File: src/rtl/load_store_unit_pkg.sv
// Shared state encoding, width/exception codes and small helpers for the
// load/store unit and its load-extension datapath.
package load_store_unit_pkg;

    typedef enum logic [1:0] {
        ST_IDLE   = 2'd0,
        ST_ACCESS = 2'd1,
        ST_RESP   = 2'd2
    } lsu_state_e;

    localparam logic [2:0] MEM_BYTE  = 3'b000;
    localparam logic [2:0] MEM_HALF  = 3'b001;
    localparam logic [2:0] MEM_WORD  = 3'b010;
    localparam logic [2:0] MEM_DWORD = 3'b011;

    localparam logic [1:0] LSU_EXC_NONE       = 2'b00;
    localparam logic [1:0] LSU_EXC_MISALIGNED = 2'b01;
    localparam logic [1:0] LSU_EXC_RANGE      = 2'b10;
    localparam logic [1:0] LSU_EXC_ILLEGAL    = 2'b11;

    // The only load funct3 without a defined access (no "LDU" in RV64).
    localparam logic [2:0] F3_LOAD_ILLEGAL = 3'b111;

    function automatic logic [3:0] access_bytes(input logic [2:0] funct3);
        return 4'd1 << funct3[1:0];
    endfunction

endpackage

File: src/rtl/lsu_load_extend.sv
// Combinational load-result extension: narrows raw memory data to the access
// width and sign- or zero-extends it according to funct3.
module lsu_load_extend
    import load_store_unit_pkg::*;
#(
    parameter int DATA_WIDTH = 64
) (
    input  logic [2:0]            funct3,
    input  logic [DATA_WIDTH-1:0] raw,
    output logic [DATA_WIDTH-1:0] data
);

    logic is_signed;
    assign is_signed = ~funct3[2];

    always_comb begin
        data = raw;
        unique case ({1'b0, funct3[1:0]})
            MEM_BYTE:  data = {{(DATA_WIDTH-8){raw[7] & is_signed}}, raw[7:0]};
            MEM_HALF:  data = {{(DATA_WIDTH-16){raw[15] & is_signed}}, raw[15:0]};
            MEM_WORD:  data = {{(DATA_WIDTH-32){raw[31] & is_signed}}, raw[31:0]};
            MEM_DWORD: data = raw;
            default:   data = raw;
        endcase
    end

endmodule

File: src/rtl/load_store_unit.sv
// Load/store unit: accepts one request at a time from execute, checks it,
// drives the data-memory port for MEM_LATENCY cycles and returns one response.
module load_store_unit
    import load_store_unit_pkg::*;
#(
    parameter int ADDR_WIDTH  = 10,
    parameter int DATA_WIDTH  = 64,
    parameter int MEM_LATENCY = 1
) (
    input  logic                  clk,
    input  logic                  rst,
    input  logic                  req_valid,
    output logic                  req_ready,
    input  logic                  req_is_store,
    input  logic [2:0]            req_funct3,
    input  logic [DATA_WIDTH-1:0] req_base,
    input  logic [DATA_WIDTH-1:0] req_offset,
    input  logic [DATA_WIDTH-1:0] req_wdata,
    input  logic [4:0]            req_rd,
    output logic [ADDR_WIDTH-1:0] mem_addr,
    output logic [2:0]            mem_width,
    output logic                  mem_we,
    output logic                  mem_re,
    output logic [DATA_WIDTH-1:0] mem_wdata,
    input  logic [DATA_WIDTH-1:0] mem_rdata,
    output logic                  resp_valid,
    input  logic                  resp_ready,
    output logic [DATA_WIDTH-1:0] resp_data,
    output logic [4:0]            resp_rd,
    output logic                  resp_is_store,
    output logic [1:0]            resp_exc,
    output logic [DATA_WIDTH-1:0] resp_addr,
    output logic                  busy
);

    // Handshakes: a transfer happens on a rising edge where valid && ready;
    // the initiator holds its payload stable while valid is high and not ready.

    localparam int EW    = DATA_WIDTH + 1;
    localparam int CNT_W = (MEM_LATENCY > 1) ? $clog2(MEM_LATENCY) : 1;
    localparam logic [CNT_W-1:0] CNT_INIT  = CNT_W'(MEM_LATENCY - 1);
    localparam logic [EW-1:0]    MEM_BYTES = EW'(1) << ADDR_WIDTH;

    lsu_state_e state, state_next;
    logic [CNT_W-1:0] cnt;

    logic                  r_is_store;
    logic [2:0]            r_funct3;
    logic [DATA_WIDTH-1:0] r_ea;
    logic [DATA_WIDTH-1:0] r_wdata;
    logic [4:0]            r_rd;

    logic [DATA_WIDTH-1:0] ea;
    logic [3:0]            size;
    logic [EW-1:0]         ea_end;
    logic [1:0]            exc;
    logic [DATA_WIDTH-1:0] ext_data;

    assign ea     = req_base + req_offset;
    assign size   = access_bytes(req_funct3);
    assign ea_end = {1'b0, ea} + EW'(size);

    // The end address is checked one bit wider so addresses near 2**64 cannot wrap into range.
    always_comb begin
        exc = LSU_EXC_NONE;
        if (req_is_store ? req_funct3[2] : (req_funct3 == F3_LOAD_ILLEGAL))
            exc = LSU_EXC_ILLEGAL;
        else if ((ea[2:0] & (size[2:0] - 3'd1)) != 3'd0)
            exc = LSU_EXC_MISALIGNED;
        else if (ea_end > MEM_BYTES)
            exc = LSU_EXC_RANGE;
    end

    lsu_load_extend #(
        .DATA_WIDTH(DATA_WIDTH)
    ) u_load_extend (
        .funct3(r_funct3),
        .raw   (mem_rdata),
        .data  (ext_data)
    );

    always_ff @(posedge clk or posedge rst) begin
        if (rst) begin
            state      <= ST_IDLE;
            cnt        <= '0;
            r_is_store <= 1'b0;
            r_funct3   <= '0;
            r_ea       <= '0;
            r_wdata    <= '0;
            r_rd       <= '0;
            resp_data  <= '0;
            resp_exc   <= LSU_EXC_NONE;
        end else begin
            state <= state_next;
            unique case (state)
                ST_IDLE: begin
                    if (req_valid) begin
                        r_is_store <= req_is_store;
                        r_funct3   <= req_funct3;
                        r_ea       <= ea;
                        r_wdata    <= req_wdata;
                        r_rd       <= req_rd;
                        resp_exc   <= exc;
                        resp_data  <= '0;
                        cnt        <= CNT_INIT;
                    end
                end
                ST_ACCESS: begin
                    if (cnt == '0) begin
                        if (!r_is_store)
                            resp_data <= ext_data;
                    end else begin
                        cnt <= cnt - CNT_W'(1);
                    end
                end
                default: ;
            endcase
        end
    end

    // Memory strobes decode from state alone, so an async reset drops them at once.
    always_comb begin
        state_next = state;
        req_ready  = 1'b0;
        busy       = 1'b1;
        resp_valid = 1'b0;
        mem_we     = 1'b0;
        mem_re     = 1'b0;
        mem_addr   = '0;
        mem_width  = '0;
        mem_wdata  = '0;
        unique case (state)
            ST_IDLE: begin
                req_ready = 1'b1;
                busy      = 1'b0;
                if (req_valid)
                    state_next = (exc == LSU_EXC_NONE) ? ST_ACCESS : ST_RESP;
            end
            ST_ACCESS: begin
                mem_addr  = r_ea[ADDR_WIDTH-1:0];
                mem_width = {1'b0, r_funct3[1:0]};
                if (r_is_store) begin
                    mem_we    = (cnt == CNT_INIT);
                    mem_wdata = r_wdata;
                end else begin
                    mem_re = 1'b1;
                end
                if (cnt == '0)
                    state_next = ST_RESP;
            end
            ST_RESP: begin
                resp_valid = 1'b1;
                if (resp_ready)
                    state_next = ST_IDLE;
            end
            default: state_next = ST_IDLE;
        endcase
    end

    assign resp_rd       = r_rd;
    assign resp_is_store = r_is_store;
    assign resp_addr     = r_ea;

endmodule
File: config.mk
export PLATFORM = asap7
export DESIGN_NAME = load_store_unit
export DESIGN_NICKNAME = d
export VERILOG_FILES = /design/src/rtl/load_store_unit_pkg.sv /design/src/rtl/lsu_load_extend.sv /design/src/rtl/load_store_unit.sv
export SDC_FILE = /design/constraint.sdc
export NUM_CORES = 1
export LEC_CHECK = 0
export BUFFER_PORTS_ARGS = -buffer_cell BUFx2_ASAP7_75t_R
export CAP_MARGIN = 20
export CORE_MARGIN = 1
export CORE_UTILIZATION = 25
export CORNER = TC
export CTS_CLUSTER_DIAMETER = 15
export DETAILED_ROUTE_END_ITERATION = 6
export PLACE_DENSITY_LB_ADDON = 0.05
export SLEW_MARGIN = 5
export SYNTH_ARGS = -nofsm -noshare
export SYNTH_HDL_FRONTEND = slang
export SYNTH_SLANG_ARGS = --single-unit
export TNS_END_PERCENT = 20
File: constraint.sdc
# times in ps, capacitances in fF
create_clock -name clk -period 1756 [get_ports clk]
set_input_delay 0 -clock clk [delete_from_list [all_inputs] [get_ports clk]]
set_output_delay 0 -clock clk [all_outputs]
set_load 5 [all_outputs]
==> results of run 1 <==
cells in the final DEF, fill, tap and decap left out, drive strengths merged, types with 57 or more instances in the layout:
cell / instances
XOR2: 86
OA21: 162
MAJ: 57
AND3: 116
TIEHI: 205
INV: 174
AND4: 87
AND2: 180
AO21: 222
XNOR2: 63
OR2: 91
NOR2: 87
DFFASRHQN: 205
NAND2: 106
AO32: 57
BUF: 1036
kinds of logic (layout without fill, tap and decap cells):
| kind of cell | count (synthesis) | count (layout) |
|---|---|---|
| XOR/XNOR | 149 | 149 |
| flip-flops | 205 | 205 |
| AND/OR/NAND/NOR | 776 | 776 |
| buffers and inverters | 253 | 1210 |
| other | 2 | 206 |
| AO/OA/AOI/OAI | 625 | 625 |
| adder cells (fa/ha/maj) | 58 | 58 |
repair_timing:
action / CTS / global route
setup endpoints to repair: 0 / 0
endpoints found under the hold margin: 222 / 0
hold buffers: 521 / 0
metrics by stage:
step	total power, mW	util (%)	setup slack [ps]
after floorplan	0.374	-	1158
after global placement	0.437	29.6	1083
after detailed placement	0.438	29.7	1084
after CTS	0.588	33.8	1134
after global routing	0.607	33.8	1117
final	0.582	33.8	1138
layer usage:
| metal | up-vias | track usage (%) |
|---|---|---|
| M6 | 0 | 0 |
| M1 | 9499 | - |
| M5 | 0 | 1.84 |
| M3 | 1303 | 18.7 |
| M2 | 13900 | 21.4 |
| M4 | 295 | 2.09 |
| M7 | - | 0 |
worst min-delay path, stage by stage:
cell	delay, ps
BUFx2_ASAP7_75t_R	16
XOR2x2_ASAP7_75t_R	25
XOR2x2_ASAP7_75t_R	34
OA21x2_ASAP7_75t_R	26
state kept, by name, indices dropped and copies added (netlist names):
register	count
r_wdata	64
resp_data	64
r_funct3	3
resp_is_store	1
resp_addr	64
state	2
resp_rd	5
resp_exc	2
worst max path at each step:
stage / start / endpoint / slack, ps / cells past startpoint
floorplan: req_base[0] / state[0] / 1158 / 17
global placement: req_offset[0] / state[0] / 1083 / 17
detailed placement: req_offset[0] / state[0] / 1084 / 17
CTS: req_base[4] / state[0] / 1134 / 19
global route: req_base[4] / state[0] / 1117 / 19
finish: req_base[0] / state[0] / 1138 / 18
power by group through the flow:
| stage | sequential [mW] | clock, mW | combinational (mW) |
|---|---|---|---|
| 6_report | 0.158 | 0.117 | 0.307 |
| 5_1_grt | 0.159 | 0.125 | 0.323 |
| 4_1_cts | 0.158 | 0.121 | 0.310 |
| 3_5_place_dp | 0.160 | 0 | 0.277 |
| 3_3_place_gp | 0.160 | 0 | 0.277 |
| 2_1_floorplan | 0.159 | 0 | 0.214 |
final cells by class:
type / instances / share of cell area, %
multi-input combinational: 1608 / 49.0
sequential: 205 / 21.5
timing repair buffer: 1017 / 20.9
tie: 206 / 2.50
tap: 303 / 2.45
inverter: 169 / 2.06
clock buffer: 19 / 1.43
clock inverter: 5 / 0.125
==> Implementation_results.wiki, run 1 <==
{| class="wikitable"
! Metric !! Value
|-
| Run status || completed
|-
| Clock insertion delay at the later pin of the skew report || 83 ps
|-
| Vias post-DR || 25,000
|-
| Dominant synthesized flop cell || DFFASRHQNx1_ASAP7_75t_R
|-
| Measured slew at the worst slew-check pin || between 200 and 250 ps
|-
| Worst reg-to-reg path cell count || 5
|-
| Data arrival time at the worst-slack endpoint || between 600 and 700 ps
|-
| Worst Setup Start Kind || primary input
|-
| Cell Rows || 121
|-
| Via density || roughly 7
|-
| Maximum number of pins on one net before global-route repair || 113
|-
| Avg WL per Cell || 2.71 um
|-
| Pwr per Cell Area || 1610 nW/um^2
|-
| Initial Util || roughly 25%
|-
| Non-Filler Instances || 3,532
|-
| Critical-path maximum fanout || 8
|-
| Pre-antenna DRT Iters || 4
|-
| Fraction of the yosys area taken by sequential cells || 28.9%
|-
| Most common cell in the netlist || AO21x1_ASAP7_75t_R
|-
| Area fraction in and, or, nand and nor cells after synthesis || 27.4%
|-
| Fin Setup TNS || 0 ps
|-
| Worst-path clk slew || around 17 ps
|-
| Comb pwr share || 52.8%
|-
| HPWL reported at the end of detailed placement || 7500 um
|-
| Number of global-route vias before repair || roughly 23,000
|-
| I/O Buffers || 485
|-
| Bufs on Longest Clock Path || 3
|-
| Unrepaired setup endpoints after global routing || no
|-
| Adder and majority cell fraction of the synthesized area || 2.86%
|-
| Clk network pwr share || 20.1%
|-
| Die Area || 1210 sq um
|-
| GRT Overall Usage || under 10%
|-
| Highest layer used for signal routing || M5
|-
| Worst hold path stage count || 4
|-
| Core Region || 1070 sq um
|-
| Data required time at the worst endpoint || 1817 ps
|-
| Yosys warning total || 1
|-
| Count of different cell masters after synthesis || 46
|-
| Flop2flop setup slack || 1309 ps
|-
| Internal power consumption || 0.351 mW
|-
| I/O pin total || 487
|-
| Top-area cell type share of the netlist area || 28.9%
|-
| WL final || 9560 um
|-
| Inserted Clock Buffers || 14
|-
| Slowest stage cell on the critical path || AO221x2_ASAP7_75t_R
|-
| Source of the worst register-to-register timing path || state[1]
|-
| Final count of pins violating max slew || 0
|-
| Parity-gate share of the synthesized area counting xor and xnor cells || roughly 8.9%
|-
| Slew margin rel. || 25.4%
|-
| Diodes inserted || 0
|-
| Violation count after the first detailed-route iteration || 483
|-
| Overflow left after global routing || 0
|-
| Area contributors post-synth || DFFASRHQNx1_ASAP7_75t_R, AO21x1_ASAP7_75t_R, OA21x2_ASAP7_75t_R
|-
| Post-route M2 wirelength || 3940 um
|-
| Post-synthesis to final-layout area growth || 34.3%
|-
| Top post-synthesis cells by count || AO21x1_ASAP7_75t_R, DFFASRHQNx1_ASAP7_75t_R, AND2x2_ASAP7_75t_R
|-
| Destination of the worst hold path || resp_addr[56]
|-
| Average instance area after synthesis || 0.130 sq um
|-
| Worst ir drop on vdd || 992 uV
|-
| Dominant cell type by area after synthesis || DFFASRHQNx1_ASAP7_75t_R
|-
| Maximum frequency from static timing analysis || between 1.5 and 2 GHz
|-
| Inst Count DP || 2,987
|-
| Switching share of power || 39.7%
|-
| Clock root buffer master || BUFx8_ASAP7_75t_R
|-
| Fraction of registers with async set or reset after synthesis || 100%
|-
| Switching Power || 0.231 mW
|-
| First-pass GRT wire length || 13,800 um
|-
| Number of buffer and inverter stages on the critical path || 3
|-
| Post-synthesis instance area || about 270 sq um
|-
| Die width || 34.8 um
|-
| Routed wire length on M3 || 4600 um
|-
| Clock period minus final worst setup slack || 618 ps
|-
| # setup viols final || 0
|-
| Type of destination of the critical path || flop
|-
| Register area || 77.7 sq um
|-
| Relative contribution of sequential cells to total power || 27.1%
|-
| Leakage power figure || 279 nW
|-
| Number of nets in the final layout || 3,491
|-
| Largest delay contributor family on the critical path || simple AND/OR/NAND/NOR gates
|-
| Fraction of the mapped netlist area in compound gates || 26.6%
|-
| Residual DRC || 0
|-
| Number of filler cells placed in the layout || about 5,500
|-
| Peak per-stage delay on the critical path || 64 ps
|-
| Start-to-end type of the worst setup path || in -> reg
|-
| Multi-input combinational cell area || around 180 sq um
|-
| TritonCTS sink count || 205
|-
| Routability congestion estimate from global placement || 0.578
|-
| Period utilization || 35.2%
|-
| Largest family of logic cells by synthesized area || simple AND/OR/NAND/NOR gates
|-
| MaxCap Viol Count || 0
|-
| Post-Layout Inst Area || 361 sq um
|-
| Placed inst area || 317 sq um
|-
| Die Y || between 30 and 40 um
|-
| Hold path start || req_base[56]
|-
| H-Tree Depth || 1
|-
| Synthesized instance count || 2,068
|-
| Critical register-to-register path endpoint || resp_data[18]
|-
| Number of hold-slack violations in the final timing report || 0
|-
| Cell chain of the critical path || BUFx2 > BUFx2 > AO32x1 > AO21x1 > AO21x2 > AO221x1 > AO221x2 > OR4x1 > AND3x2 > OR4x1 > OR4x1 > OR5x1 > OR5x1 > AOI221x1 > AND5x2 > AND3x1 > OA211x2 > BUFx2
|-
| Final hold slack || around 3.8 ps
|-
| Flop and latch count out of synthesis || 205
|-
| Remaining antenna violation count after routing || 0
|-
| Clock tree from TritonCTS || done
|-
| Hold/Removal Path Class || in -> reg
|-
| Routed length on M4 || 711 um
|-
| Buffer count from post-CTS setup fixing || 0
|-
| Fraction of layout instances using a drive strength above 1 || 54.2%
|-
| Worst Clk Skew || a little under 8 ps
|}
Note: power is estimated with default switching activity, not from simulation.
==> run 2, diff against run 1 <==
- clock period: 1756 -> 565 ps (I/O delays scaled with it)
==> run 2 against run 1 <==
  * Sequential share of layout area shrank 1.9 points
  * Setup slack worse by 1100 ps
  * Total power grew to 3.3 times the previous value
  * Critical path depth is 2 higher
  * Core utilization increased by 3.3 points
  * Critical path type unchanged
  * Largest cell class unchanged
==> Implementation_results.wiki, run 2 (same netlist as run 1, synthesis figures left out) <==
{| class="wikitable"
! Metric !! Value
|-
| Run status || completed
|-
| Data arrival time at the worst-slack endpoint || 614 ps (-66 ps)
|-
| Final hold slack || 6.05 ps (+2.29 ps)
|-
| Number of global-route vias before repair || 24,600 (+7.4%)
|-
| Overall power consumption || 1.90 mW (+230%)
|-
| Clock root buffer master || BUFx8_ASAP7_75t_R
|-
| Clock insertion delay at the later pin of the skew report || 83 ps (about the same)
|-
| Inst Count DP || 3,392 (+14%)
|-
| Die Y || 34.8 um (unchanged)
|-
| Residual DRC || 0 (unchanged)
|-
| Peak per-stage delay on the critical path || 47 ps (-17 ps)
|-
| Clock tree from TritonCTS || done
|-
| Initial Util || 25.1% (unchanged)
|-
| MaxCap Viol Count || 0 (unchanged)
|-
| GRT Overall Usage || 9.29% (+0.24 points)
|-
| Worst Setup Start Kind || primary input
|-
| Non-Filler Instances || 3,923 (+11%)
|-
| First-pass GRT wire length || 14,300 um (+3.7%)
|-
| Hold/Removal Path Class || in -> reg
|-
| Post-synthesis to final-layout area growth || 47.3%
|-
| Number of nets in the final layout || 3,884 (+11%)
|-
| Destination of the worst hold path || resp_addr[0]
|-
| Fin Setup TNS || 0 ps (unchanged)
|-
| Highest-count cells in the layout ignoring fill and taps || BUFx2_ASAP7_75t_R, BUFx3_ASAP7_75t_R, AO21x1_ASAP7_75t_R
|-
| Period utilization || 97.4%
|-
| Post-Layout Inst Area || 396 sq um (+9.7%)
|-
| Unrepaired setup endpoints after global routing || no
|-
| Placed inst area || 354 sq um (+11%)
|-
| Number of hold-slack violations in the final timing report || 0 (unchanged)
|-
| Start-to-end type of the worst setup path || in -> reg
|-
| I/O pin total || 487 (unchanged)
|-
| HPWL reported at the end of detailed placement || 7850 um (+4.8%)
|-
| Diodes inserted || 0 (unchanged)
|-
| Avg WL per Cell || 2.48 um (-8.5%)
|-
| Violation count after the first detailed-route iteration || 470 (-2.7%)
|-
| Vias post-DR || 26,300 (+5.1%)
|-
| Pre-antenna DRT Iters || 4 (unchanged)
|-
| # setup viols final || 0 (unchanged)
|-
| Critical register-to-register path endpoint || r_wdata[40]
|-
| Slew margin rel. || 21.6% (-3.8 points)
|-
| Fraction of layout instances using a drive strength above 1 || 59.3% (+5.1 points)
|-
| Worst-path clk slew || 18 ps (about the same)
|-
| Die width || 34.8 um (unchanged)
|-
| Remaining antenna violation count after routing || 0 (unchanged)
|-
| Routability congestion estimate from global placement || 0.577 (-0.16%)
|-
| Source of the worst register-to-register timing path || state[1]
|-
| Worst Clk Skew || 7.90 ps (+0.193 ps)
|-
| I/O Buffers || 485 (unchanged)
|-
| Core Region || 1070 sq um (unchanged)
|-
| Clock period minus final worst setup slack || ~550 ps
|-
| Top cell by count, worst path || BUFx3_ASAP7_75t_R
|-
| Worst ir drop on vdd || 3770 uV (+280%)
|-
| Most common library cell in the layout ignoring fill and taps || BUFx2_ASAP7_75t_R
|-
| H-Tree Depth || 1 (unchanged)
|-
| Overflow left after global routing || 0 (unchanged)
|-
| Hold path start || req_base[0]
|-
| Flop2flop setup slack || 171 ps (-1138 ps)
|-
| Type of destination of the critical path || flop
|-
| Critical-path maximum fanout || 6 (-2)
|-
| Die Area || 1210 sq um (unchanged)
|-
| Slowest stage cell on the critical path || AND5x1_ASAP7_75t_R
|-
| Measured slew at the worst slew-check pin || 251 ps (+12.2 ps)
|-
| Worst hold path stage count || 6 (+2)
|-
| Cell chain of the critical path || BUFx2 > BUFx3 > AO32x1 > AO21x1 > AO21x2 > AO221x1 > BUFx3 > BUFx3 > AND4x1 > OR3x1 > AO21x1 > XOR2x2 > AND4x2 > AND4x1 > XNOR2x2 > AND3x1 > AND5x1 > AND3x1 > OA211x2 > BUFx2
|-
| TritonCTS sink count || 205 (unchanged)
|-
| Maximum number of pins on one net before global-route repair || 145 (+28%)
|-
| Via density || 6.70 (-5.3%)
|-
| Leakage power figure || 328 nW (+18%)
|-
| Pwr per Cell Area || 4790 nW/um^2 (+200%)
|-
| Cell Rows || 121 (unchanged)
|-
| WL final || 9710 um (+1.6%)
|-
| Final count of pins violating max slew || 0 (unchanged)
|-
| Maximum frequency from static timing analysis || 1.82 GHz
|-
| Critical Path Start || req_offset[0]
|-
| Data required time at the worst endpoint || 629 ps (-1188 ps)
|-
| Bufs on Longest Clock Path || 3 (unchanged)
|-
| Worst reg-to-reg path cell count || 8 (+3)
|-
| Inserted Clock Buffers || 13 (-1)
|}
[run 2: cell type report]
class / count / area (sq um)
inverter: 169 / 7.44
tap: 303 / 8.84
tie: 206 / 9.01
multi-input combinational: 1608 / 178
sequential: 205 / 77.7
fill: 5647 / 673
timing repair buffer: 1411 / 111
clock buffer: 18 / 4.30
clock inverter: 3 / 0.350
[run 2: where the power goes]
part,leakage [nW],switching (mW),internal [mW]
Sequential,35.4,0.0420,0.446
Clock,6.97,0.160,0.161
Combinational,286,0.534,0.553
Total,328,0.735,1.16
[run 2: metrics by stage]
step | worst slack, ps | util, %
after floorplan | -8.28 | -
after global placement | -50.9 | 33.1
after detailed placement | -52.2 | 33.1
after CTS | 14.3 | 37.0
after global routing | 2.89 | 37.0
final | 14.8 | 37.0
[run 2: worst max path at each step]
stage | end | slack (ps)
4_1_cts | state[0] | 14
2_1_floorplan | state[0] | -8
6_report | state[0] | 15
3_5_place_dp | state[0] | -52
5_1_grt | state[0] | 3
3_3_place_gp | state[0] | -51
[run 2: critical path, delay by kind of cell]
kind                      cells  cell delay [ps]
AOI/OAI and AO/OA             6              190
buffers and inverters         5              103
and+or+nand+nor               7              250
xor gates and xnor gates      2               64
[run 2: metal layers]
layer | track usage, % | routed length, um | vias to the layer above
M1 | - | - | 10300
M2 | 21.9 | 4050 | 14500
M3 | 19.0 | 4620 | 1263
M4 | 2.17 | 704 | 295
M5 | 2.17 | 344 | 4
M6 | 0 | 0 | 2
M7 | 0 | 0 | -
[run 2: what timing repair did]
action | in CTS | in global routing
hold endpoints to repair | 198 | 19
endpoints found under the setup margin | 0 | 0
setup buffers | 0 | 0
hold buffers | 503 | 6
==> run 3, diff against run 2 <==
--- a/config.mk
+++ b/config.mk
@@ -8,5 +8,7 @@
 export BUFFER_PORTS_ARGS = -buffer_cell BUFx2_ASAP7_75t_R
 export CAP_MARGIN = 20
-export CORE_MARGIN = 1
+export CELL_PAD_IN_SITES_DETAIL_PLACEMENT = 0
+export CELL_PAD_IN_SITES_GLOBAL_PLACEMENT = 1
+export CORE_MARGIN = 2
 export CORE_UTILIZATION = 25
 export CORNER = TC
==> constraint.sdc (replaced) <==
# times in ps, capacitances in fF
create_clock -name clk -period 565 [get_ports clk]
set_input_delay 56.5 -clock clk [delete_from_list [all_inputs] [get_ports clk]]
set_output_delay 56.5 -clock clk [all_outputs]
set_load 5 [all_outputs]
==> run 3 against run 2 <==
  * The flow now finishes with violations (setup timing)
  * Critical path type unchanged
  * Fmax is 5.4% lower
  * Critical endpoint unchanged
  * Sequential power barely moved
  * Clock power shrank 2%
  * Die area increased by 12%
  * Final area shrank 6.8%
  * Via count down 5.6%
  * First-iteration DRC count up 9.6%
==> Implementation_results.wiki, run 3 (same netlist as run 1, synthesis figures left out) <==
{| class="wikitable"
! Metric !! Value
|-
| Run status || complete, but fails checks
|-
| Violated checks || setup timing
|-
| Diodes inserted || 0 (unchanged)
|-
| Finished Core Util || 34.8% (-2.2 points)
|-
| Worst Setup Start Kind || primary input
|-
| Data required time at the worst endpoint || 625 ps (-4 ps)
|-
| Residual DRC || 0 (unchanged)
|-
| Maximum number of pins on one net before global-route repair || 106 (-27%)
|-
| GRT Overall Usage || 8.46% (-0.84 points)
|-
| Data arrival time at the worst-slack endpoint || 641 ps (+27 ps)
|-
| Number of nets in the final layout || 3,501 (-9.9%)
|-
| Die Area || 1350 sq um (+12%)
|-
| Peak per-stage delay on the critical path || 55 ps (+8 ps)
|-
| Fraction of layout instances using a drive strength above 1 || 54.8% (-4.5 points)
|-
| Worst setup slack after placement || -112 ps (-60.2 ps)
|-
| Number of hold-slack violations in the final timing report || 0 (unchanged)
|-
| Maximum frequency from static timing analysis || 1.72 GHz (-5.4%)
|-
| Vias post-DR || 24,800 (-5.6%)
|-
| Die Y || 36.8 um (+5.7%)
|-
| Start-to-end type of the worst setup path || in -> reg
|-
| WL final || 10,100 um (+3.7%)
|-
| Die width || 36.8 um (+5.7%)
|-
| Type of destination of the critical path || flop
|-
| Via density || 7.03 (+4.8%)
|-
| I/O pin total || 487 (unchanged)
|-
| # setup viols final || 3 (+3)
|-
| Pre-antenna DRT Iters || 6 (+2)
|-
| Number of filler cells placed in the layout || 5,387 (-4.6%)
|-
| Fin Setup TNS || -35.3 ps (-35.3 ps)
|-
| Core Region || 1060 sq um (-0.83%)
|-
| Flop2flop setup slack || 119 ps (-51 ps)
|-
| Switching share of power || 39.0% (+0.22 points)
|-
| MaxCap Viol Count || 0 (unchanged)
|-
| Remaining antenna violation count after routing || 0 (unchanged)
|-
| Slowest stage cell on the critical path || OR5x1_ASAP7_75t_R
|-
| Highest-count cells in the layout ignoring fill and taps || BUFx2_ASAP7_75t_R, BUFx3_ASAP7_75t_R, AO21x1_ASAP7_75t_R
|-
| Largest delay contributor family on the critical path || simple AND/OR/NAND/NOR gates
|-
| Pwr per Cell Area || 4930 nW/um^2 (+2.9%)
|-
| First-pass GRT wire length || 14,300 um (-0.21%)
|-
| Worst-path clk slew || 18 ps (about the same)
|-
| Non-Filler Instances || 3,535 (-9.9%)
|-
| Clock period minus final worst setup slack || 581 ps (+31.3 ps)
|-
| Source of the worst register-to-register timing path || state[1]
|-
| HPWL reported at the end of detailed placement || 8400 um (+7.0%)
|-
| Worst Clk Skew || 7.06 ps (-0.834 ps)
|-
| Measured slew at the worst slew-check pin || 256 ps (+4.69 ps)
|-
| Most common library cell in the layout ignoring fill and taps || BUFx2_ASAP7_75t_R
|-
| Cell chain of the critical path || BUFx12f > BUFx3 > AO32x1 > AO21x2 > BUFx3 > AO21x2 > AO221x1 > BUFx6f > AO211x2 > AO21x1 > AND3x1 > OR4x1 > OR4x1 > OR5x1 > OR5x1 > AOI221x1 > AND5x2 > AND3x1 > OA211x2
|-
| Switching Power || 0.710 mW (-3.5%)
|-
| Routability congestion estimate from global placement || 0.583 (+0.95%)
|-
| Slew margin rel. || 20.1% (-1.5 points)
|-
| Critical-path maximum fanout || 4 (-2)
|-
| Internal power consumption || 1.11 mW (-4.4%)
|-
| Violation count after the first detailed-route iteration || 515 (+9.6%)
|-
| Worst reg-to-reg path cell count || 5 (-3)
|-
| Relative contribution of sequential cells to total power || 26.9% (+1.2 points)
|-
| Final count of pins violating max slew || 0 (unchanged)
|-
| Hold path start || mem_rdata[7]
|-
| Clk network pwr share || 17.3% (+0.4 points)
|-
| Cell Rows || 120 (-0.83%)
|-
| Worst ir drop on vdd || 3600 uV (-4.3%)
|-
| Setup WS post-layout || -16.4 ps (-31.3 ps)
|-
| Overflow left after global routing || 0 (unchanged)
|-
| I/O Buffers || 485 (unchanged)
|-
| Initial Util || 25.4% (+0.21 points)
|-
| Hold/Removal Path Class || in -> reg
|-
| Clock root buffer master || BUFx8_ASAP7_75t_R
|-
| Post-synthesis to final-layout area growth || 37.4%
|-
| Clock insertion delay at the later pin of the skew report || 80 ps (-3 ps)
|-
| Critical register-to-register path endpoint || r_wdata[33]
|-
| Clock tree from TritonCTS || done
|-
| Number of buffer and inverter stages on the critical path || 4 (-1)
|-
| Unrepaired setup endpoints after global routing || yes
|-
| Worst hold path stage count || 2 (-4)
|-
| Avg WL per Cell || 2.85 um (+15%)
|-
| Number of global-route vias before repair || 22,500 (-8.6%)
|-
| Period utilization || 103% (+5.5 points)
|-
| Leakage power figure || 303 nW (-7.8%)
|-
| Comb pwr share || 55.8% (-1.5 points)
|-
| Inserted Clock Buffers || 13 (unchanged)
|-
| TritonCTS sink count || 205 (unchanged)
|-
| Destination of the worst hold path || resp_data[7]
|-
| H-Tree Depth || 1 (unchanged)
|-
| Bufs on Longest Clock Path || 3 (unchanged)
|-
| Inst Count DP || 3,425 (+0.97%)
|}
==> run 3: worst register-to-register path, stage by stage (launching register included) <==
cell                     delay (ps)
DFFASRHQNx1_ASAP7_75t_R         102
BUFx3_ASAP7_75t_R                47
AND2x2_ASAP7_75t_R               33
NAND2x1_ASAP7_75t_R              58
BUFx10_ASAP7_75t_R               57
OA21x2_ASAP7_75t_R              131
==> run 3: through the flow <==
stage          cell area [sq um]  hold WS [ps]  total power [mW]
6_report                     369          6.04              1.82
5_1_grt                      369          1.38              1.90
4_1_cts                      368         0.645              1.84
3_5_place_dp                 357          59.0              1.50
3_3_place_gp                 357          58.2              1.50
2_1_floorplan                279          56.1              1.16
==> run 3: repair_timing <==
item	CTS	global route
hold buffers	79	1
setup endpoints to repair	3	3
gates resized for setup	14	4
pin swaps	19	17
setup buffers	6	5
cloned	0	1
hold endpoints to repair	79	4
==> run 3: area by class of cell <==
type | instances | area (sq um) | share of cell area (%)
multi-input cells | 1609 | 178 | 48.3
repair buffers | 1027 | 83.5 | 22.6
flip-flops and latches | 205 | 77.7 | 21.0
tie cells | 206 | 9.01 | 2.44
well taps | 301 | 8.78 | 2.38
inverters | 169 | 7.46 | 2.02
clock buffers | 18 | 4.46 | 1.21
==> run 3: power groups by stage <==
stage                     clock network [mW]  registers (mW)  logic (mW)
after floorplan                            0           0.493       0.668
after global placement                     0           0.497        1.00
after detailed placement                   0           0.498        1.01
after CTS                              0.325           0.490        1.02
after global routing                   0.336           0.492        1.07
final                                  0.315           0.489        1.02
==> run 3: worst max path at each step <==
stage / start / slack [ps] / end / cells after the start
2_1_floorplan: req_offset[5] / -61 / state[0] / 16
3_3_place_gp: req_base[0] / -110 / state[0] / 19
3_5_place_dp: req_base[0] / -112 / state[0] / 18
4_1_cts: req_offset[0] / -18 / state[0] / 19
5_1_grt: req_offset[0] / -23 / state[0] / 20
6_report: req_base[0] / -16 / state[0] / 19
==> run 3: layer usage <==
layer / up-vias / share of wire [%] / GRT usage [%] / routed length (um)
M7: - / 0 / 0 / 0
M6: 0 / 0 / 0 / 0
M5: 2 / 3.9 / 2.01 / 397
M4: 273 / 9.1 / 2.91 / 914
M3: 1218 / 46 / 16.8 / 4680
M2: 13800 / 41 / 19.4 / 4080
M1: 9511 / - / - / -
